**config.mk**
```make
export PLATFORM = ihp-sg13g2
export DESIGN_NAME = hazard_scoreboard
export DESIGN_NICKNAME = d
export VERILOG_FILES = /design/src/rtl/hazard_pkg.sv /design/src/rtl/hazard_src_match.sv /design/src/rtl/hazard_scoreboard.sv
export SDC_FILE = /design/constraint.sdc
export NUM_CORES = 1
export LEC_CHECK = 0
export BUFFER_PORTS_ARGS = -buffer_cell sg13g2_buf_2
export CAP_MARGIN = 10
export CORE_MARGIN = 22
export CORE_UTILIZATION = 53
export CTS_BUF_LIST = sg13g2_buf_8
export CTS_CLUSTER_SIZE = 8
export DETAILED_ROUTE_END_ITERATION = 7
export HOLD_SLACK_MARGIN = 0.1
export PLACE_DENSITY = 0.89
export SYNTH_ARGS = -nofsm -noshare
export SYNTH_HDL_FRONTEND = slang
export SYNTH_HIERARCHICAL = 1
export SYNTH_SLANG_ARGS = --single-unit
```
**constraint.sdc**
```tcl
create_clock -name clk -period 1.4 [get_ports clk]
set_input_delay 0.14 -clock clk [delete_from_list [all_inputs] [get_ports clk]]
set_output_delay 0.14 -clock clk [all_outputs]
set_load 0.05 [all_outputs]
```
**src/rtl/hazard_pkg.sv**
```systemverilog
// hazard_pkg: scoreboard slot type, bubble constant and register-address width
package hazard_pkg;
    localparam int SB_AW = 4;
    typedef struct packed {
        logic             valid;
        logic             wb_en;
        logic             mem_r_en;
        logic [SB_AW-1:0] dest;
    } slot_t;
    localparam slot_t BUBBLE = '0;
endpackage

```
**src/rtl/hazard_src_match.sv**
```systemverilog
// hazard_src_match: one source operand against every qualifying scoreboard slot
module hazard_src_match
    import hazard_pkg::*;
#(
    parameter int DEPTH = 3
) (
    input  logic [SB_AW-1:0]  src,
    input  logic              used,
    input  slot_t [DEPTH-1:0] slots,
    input  logic [DEPTH-1:0]  mask,
    output logic              match
);
    always_comb begin
        match = 1'b0;
        for (int i = 0; i < DEPTH; i++)
            match = match | (used && mask[i] && slots[i].valid && slots[i].wb_en && slots[i].dest == src);
    end
endmodule

```
**src/rtl/hazard_scoreboard.sv**
```systemverilog
// hazard_scoreboard: ID-stage data-hazard detector over in-flight destinations
// HAZARD_FORWARDING_EN: only loads younger than LOAD_LAT stall; otherwise any non-WB writer stalls
module hazard_scoreboard
    import hazard_pkg::*;
#(
    parameter int REG_AW   = SB_AW,
    parameter int NUM_SRC  = 3,
    parameter int DEPTH    = 3,
    parameter int LOAD_LAT = 2,
    parameter int CNT_W    = 16
) (
    input  logic                      clk,
    input  logic                      rst,
    input  logic                      id_valid,
    input  logic [NUM_SRC*REG_AW-1:0] id_src,
    input  logic [NUM_SRC-1:0]        id_src_used,
    input  logic                      id_wb_en,
    input  logic                      id_mem_r_en,
    input  logic [REG_AW-1:0]         id_dest,
    input  logic                      flush,
    input  logic                      freeze,
    output logic                      hazard,
    output logic [CNT_W-1:0]          stall_cnt
);
    slot_t [DEPTH-1:0] slots;
    logic [DEPTH-1:0]  mask;
    logic [NUM_SRC-1:0] match;
    slot_t             ins;

    if (LOAD_LAT < 1 || LOAD_LAT > DEPTH || DEPTH < 2 || REG_AW != SB_AW) begin : g_bad_cfg
        $error("hazard_scoreboard: unsupported parameter combination");
    end

    for (genvar i = 0; i < DEPTH; i++) begin : g_mask
`ifdef HAZARD_FORWARDING_EN
        assign mask[i] = (i < LOAD_LAT - 1) && slots[i].mem_r_en;
`else
        assign mask[i] = i < DEPTH - 1;
`endif
    end

    for (genvar k = 0; k < NUM_SRC; k++) begin : g_src
        hazard_src_match #(.DEPTH(DEPTH)) u_match (
            .src   (id_src[k*REG_AW +: REG_AW]),
            .used  (id_src_used[k]),
            .slots (slots),
            .mask  (mask),
            .match (match[k])
        );
    end

    assign hazard = id_valid && |match;
    // flush outranks a stall: a squashed instruction never enters EXE
    assign ins = (id_valid && !hazard && !flush) ? slot_t'{1'b1, id_wb_en, id_mem_r_en, id_dest} : BUBBLE;

    always_ff @(posedge clk) begin
        if (rst) begin
            slots     <= {DEPTH{BUBBLE}};
            stall_cnt <= '0;
        end else if (!freeze) begin
            slots <= {slots[DEPTH-2:0], ins};
            if (hazard && !(&stall_cnt))
                stall_cnt <= stall_cnt + CNT_W'(1);
        end
    end
endmodule

```
==> metrics, run 1 <==
TNS Setup=-0.298 ns; Critical Path Fanout Max=8; Final min period=about 1.5 ns; final period utilization=107%; fill count=320; Final Hold Violating Endpoints=0; FP Rows=22; Post-Syn Instances=~250; yosys warns=6; Hold Path Origin=id_dest[3]; max-fanout violation count=0; Nets=between 300 and 400; outcome=finished with violations; CP Data Arrival Time=~1.5 ns; maxcap violations=0; I/O pin count=between 40 and 50; Layout Area Growth over Synthesis=31.2%; Synth Area per Inst=around 16 um^2; Placed Instance Area=4700 um^2; worst reg2reg path depth=9; CP Capture Type=register; via count=around 2100; slack of the worst reg-to-reg path=-0.10 ns; die area=around 17000 um^2; DRT Wirelength=around 8200 um; ant diodes=0; Slew Limit Fails=0; Die Wd=around 130 um; Leakage=approximately 160 nW; clk buf depth=2; Worst EP required=roughly 1.4 ns; total power=around 0.0022 W; clk slew on worst S/H paths=approximately 0.030 ns; skew final=between 0.0015 and 0.002 ns; Setup Crit Path Kind=reg2reg; crit path launch type=register; tapcells inserted=0; Core Region=a little over 7000 um^2; routability cong.=0.509; DRC violations left=0; Initial DRC Count=156; number of setup violations in the final report=8; 1st-pass router iterations=4; routed wire length per instance=between 20 and 25 um; first-pass GRT wire length=around 13000 um; Rel. slew slack=around nine tenths; Mapped Area=3880 um^2; PwrDens=~440 nW/um^2; pre-CTS setup slack=-0.0594 ns; worst hold path depth=3; CTS root buffer=buf_8; initial antenna violation count=0; failing checks=setup timing; share of cells above drive strength 1=just under 20%; finished layout cell area=5090 um^2; CTS Sinks=34; R2R Path Start=slots[13]$_SDFFE_PP0N_; HPWL Detailed=roughly 6200 um; Buffers on Ports=41; die height=130 um; reg2reg end=stall_cnt[14]$_SDFFE_PP0P_; vias in the first global route=about 2100; CTS buffer count=9; CTS tree=done; RSZ-0062 raised after global routing=true; GR Util All Layers=around 6.6%; maximum vdd ir drop=about 4.6 mV; Vias/cell=~5.7; Detail Route Antenna Nets=0; largest net degree at the start of global routing=9; initial core utilization=between 50% and 60%; final setup margin=-0.104 ns; GRT overflow=0; worst skew pair latency=between 0.15 and 0.2 ns; hold worst-path end=slots[3]$_SDFFE_PP0N_; Peak Freq=between 600 and 700 MHz; Min-Delay Path Class=in2reg; H-tree Lvls=3; Least-Margin Pin Slew=approximately 0.27 ns
[worst max path at each step]
stage / endpoint / slack [ns] / from
finish: stall_cnt[14]$_SDFFE_PP0P_ / -0.10 / slots[13]$_SDFFE_PP0N_
global route: stall_cnt[14]$_SDFFE_PP0P_ / -0.16 / slots[13]$_SDFFE_PP0N_
CTS: stall_cnt[13]$_SDFFE_PP0P_ / 0.007 / slots[13]$_SDFFE_PP0N_
detailed placement: stall_cnt[13]$_SDFFE_PP0P_ / -0.06 / slots[12]$_SDFFE_PP0N_
global placement: stall_cnt[13]$_SDFFE_PP0P_ / -0.005 / slots[12]$_SDFFE_PP0N_
floorplan: stall_cnt[14]$_SDFFE_PP0P_ / 0.04 / slots[5]$_SDFFE_PP0N_
[critical path, stage by stage, from the launching register on]
cell and delay [ns]:
dfrbpq_2 0.20, nand4_1 0.12, nor2_1 0.11, nand4_1 0.11
nand3_1 0.08, nor3_2 0.07, nor4_2 0.20, buf_8 0.14
nand4_1 0.15, a221oi_1 0.19
[per-layer routing]
metal	track usage (%)	vias up	wire (um)
Metal4	0	0	388
Metal1	-	1121	-
Metal3	8.60	63	3050
Metal2	19.3	945	4800
Metal5	0	-	0
[per-stage QoR]
stage / utilization [%] / hold slack [ns] / std cells
floorplan: - / 0.264 / 290
global placement: 66.2 / 0.304 / 352
detailed placement: 66.2 / 0.315 / 352
CTS: 70.2 / 0.159 / 368
global route: 71.7 / 0.162 / 373
finish: 71.7 / 0.168 / 373
[final cells by class]
| type | instances | area (um^2) | share of cell area (%) |
|---|---|---|---|
| timing repair buffer | 78 | 709 | 13.9 |
| inverter | 6 | 32.7 | 0.641 |
| tie | 43 | 312 | 6.13 |
| sequential | 34 | 1680 | 32.9 |
| clock buffer | 9 | 212 | 4.17 |
| multi-input combinational | 197 | 2120 | 41.6 |
| clock inverter | 6 | 32.7 | 0.641 |
[state kept, by name, indices dropped and copies added (netlist names)]
| signal | cells |
|---|---|
| slots | 18 |
| stall_cnt | 16 |
[where the power goes]
part           internal (W)  total, W  switching, W
logic             0.0000545  0.000124     0.0000694
registers           0.00133   0.00133    0.00000648
clock network      0.000484  0.000760      0.000276
[layout by cell type, fill, tap and decap left out]
cell type,count
a21oi_2,1
or4_2,1
nand2_1,16
tielo,3
xor2_1,9
a21oi_1,24
tiehi,40
and2_1,3
nand4_1,23
nor4_1,1
buf_8,13
buf_2,43
and3_1,1
o21ai_1,4
nor4_2,1
nand2b_1,13
nor2b_1,4
mux2_1,2
or4_1,1
dfrbpq_1,27
and4_1,6
xnor2_1,27
nand3_1,13
or3_1,1
nor3_2,6
nor2_1,24
dfrbpq_2,7
inv_1,12
buf_1,31
a22oi_1,5
a221oi_1,4
nor3_1,7
[what timing repair did]
item,in CTS,in global routing
gates resized for setup,9,11
setup endpoints to repair,9,16
pin swaps,8,14
setup buffers,2,6
hold buffers,0,0
Power figures use the tool's default switching activity.
==> run 2, diff against run 1 <==
CORE_UTILIZATION = 40   (was 53)
PLACE_DENSITY = 0.7   (was 0.89)
clock period = 1.85 ns   (was 1.4 ns; I/O delays follow)
==> run 2 against run 1 <==
Utilization decreased by 20 points. Sequential power decreased by 24%. Worst setup slack improved by 0.31 ns. Wire length decreased by 6.3%. Maximum frequency decreased by 8.6%. Cell area decreased by 5.8%. Flip-flop and latch count unchanged. The flow now finishes without violations. Die area increased by 21%. Largest power group unchanged. Power decreased by 24%. Cell count decreased by 6.4%. First-iteration DRC count decreased by 29%. Sequential share of layout area increased by 1.8 points.
==> metrics, run 2 (synthesis results as in run 1) <==
Rel. slew slack=87.2% (-2.2 points); Critical Path Fanout Max=7 (-1); Final Hold Violating Endpoints=0 (unchanged); HPWL Detailed=6140 um (-1.1%); Multi-input gate area=2080 um^2 (-2.0%); TNS Setup=0 ns (+0.298 ns); Die Wd=143 um (+10%); DR WL Metal4=105 um (-73%); Critical Path Most Common Cell=nand4_1; share of cells above drive strength 1=15.2% (-4.1 points); initial core utilization=41.8% (-13 points); PwrDens=350 nW/um^2 (-20%); outcome=completed; GRT overflow=0 (unchanged); Metal2 wire length=4600 um (-4.2%); Largest stage delay, worst path=0.30 ns (+0.10 ns); CTS tree=done; Peak Freq=608 MHz (-8.6%); fin cells=349 (-6.4%); DRT Wirelength=7730 um (-6.3%); Vias/cell=5.60 (-2.0%); clk buf depth=2 (unchanged); largest net degree at the start of global routing=9 (unchanged); slack of the worst reg-to-reg path=0.20 ns (+0.31 ns); final period utilization=89.0% (-18 points); most common cell after layout, fill and taps aside=buf_2; max FFs per register=18 (unchanged); worst hold path depth=2 (-1); CTS buffer count=9 (unchanged); DRC violations left=0 (unchanged); CP Capture Type=register; Buffers on Ports=41 (unchanged); FP Rows=25 (+14%); placed instance count=334 (-5.1%); skew final=0.00244 ns (+0.000627 ns); I/O pin count=43 (unchanged); ant diodes=0 (unchanged); worst reg2reg path depth=9 (unchanged); wire length on Metal3=3020 um (-1.0%); post-CTS sizing=0 (-9); max-fanout violation count=0 (unchanged); Detail Route Antenna Nets=0 (unchanged); routed wire length per instance=22.1 um (+0.20%); Initial DRC Count=110 (-29%); initial antenna violation count=0 (unchanged); R2R Path Start=slots[5]$_SDFFE_PP0N_; H-tree Lvls=3 (unchanged); fill count=560 (+75%); die height=143 um (+10%); CP Data Arrival Time=1.68 ns (+0.16 ns); Core Region=9300 um^2 (+31%); hold buffer count at CTS=0 (unchanged); clk slew on worst S/H paths=0.03 ns (about the same); Leakage=298 nW (+90%); number of setup violations in the final report=0 (-8); reg2reg end=stall_cnt[14]$_SDFFE_PP0P_; via count=1953 (-8.3%); Min-Delay Path Class=in2reg; cell chain of the critical path=nand4_1, nor2_1, nand4_1, nand3_1, nor3_1, nor4_2, buf_1, nand4_1, a221oi_1; Hold Path Origin=rst; vias in the first global route=1917 (-6.9%); maximum vdd ir drop=2.11 mV (-54%); Worst EP required=1.88 ns (+0.47 ns); sequential cell area=1670 um^2 (-0.76%); first-pass GRT wire length=11900 um (-7.9%); CTS Sinks=34 (unchanged); Layout Area Growth over Synthesis=23.5%; maxcap violations=0 (unchanged); tapcells inserted=0 (unchanged); largest register by flop count=slots; Slowest-stage cell, CP=nor4_2; hold worst-path end=slots[3]$_SDFFE_PP0N_; Largest regs=slots: 18 flops, stall_cnt: 16 flops; die area=20300 um^2 (+21%); Nets=371 (-6.1%); worst skew pair latency=0.17 ns (about the same); crit path launch type=register; GR Util All Layers=5.42% (-1.2 points); 1st-pass router iterations=4 (unchanged); DR top layer=Metal4; Least-Margin Pin Slew=0.321 ns (+0.0550 ns); Slew Limit Fails=0 (unchanged); routability cong.=0.502 (-1.4%); Post-CTS Setup Bufs=0 (-2); RSZ-0062 raised after global routing=false; Final min period=1.65 ns (+0.142 ns); CTS root buffer=buf_8; Setup Crit Path Kind=reg2reg; commonest non-fill, non-tap cells in the layout=buf_2, tiehi, dfrbpq_1, xnor2_1, a21oi_1
[run 2: final cells by class]
| class | instances | area share [%] |
|---|---|---|
| clock buffers | 9 | 4.43 |
| clock inverters | 6 | 0.681 |
| inverters | 6 | 0.681 |
| multi-input cells | 197 | 43.3 |
| flip-flops and latches | 34 | 34.7 |
| tie cells | 43 | 6.51 |
| repair buffers | 54 | 9.72 |
[run 2: power by group]
part           internal, W  switching (W)
Sequential         0.00100     0.00000553
Clock             0.000366       0.000216
Combinational    0.0000390      0.0000507
[run 2: worst max path at each step]
stage	startpoint	to	cells past startpoint	slack [ns]
2_1_floorplan	slots[5]$_SDFFE_PP0N_	stall_cnt[14]$_SDFFE_PP0P_	9	0.49
3_3_place_gp	id_src[10]	stall_cnt[14]$_SDFFE_PP0P_	10	0.24
3_5_place_dp	id_src[10]	stall_cnt[14]$_SDFFE_PP0P_	10	0.19
4_1_cts	slots[12]$_SDFFE_PP0N_	stall_cnt[14]$_SDFFE_PP0P_	9	0.19
5_1_grt	slots[9]$_SDFFE_PP0N_	stall_cnt[14]$_SDFFE_PP0P_	9	0.06
6_report	slots[5]$_SDFFE_PP0N_	stall_cnt[14]$_SDFFE_PP0P_	9	0.20
[run 2: routing by layer]
metal	up-vias	global-route usage [%]
Metal5	-	0
Metal4	0	0
Metal1	1068	-
Metal2	861	15.0
Metal3	24	7.63
[run 2: through the flow]
stage,instance area [um^2],power [W],utilization (%),setup slack [ns],hold slack [ns]
2_1_floorplan,4180,0.00107,-,0.486,0.300
3_3_place_gp,4550,0.00110,49.0,0.236,0.306
3_5_place_dp,4550,0.00110,49.0,0.192,0.310
4_1_cts,4800,0.00169,51.6,0.192,0.194
5_1_grt,4800,0.00174,51.6,0.0610,0.199
6_report,4800,0.00168,51.6,0.204,0.193
[run 2: critical path, delay by kind of cell (launching register included)]
| kind | cells | cell delay [ns] |
|---|---|---|
| compound gates | 1 | 0.15 |
| simple gates | 7 | 0.97 |
| buf+inv | 1 | 0.17 |
| flops | 1 | 0.22 |
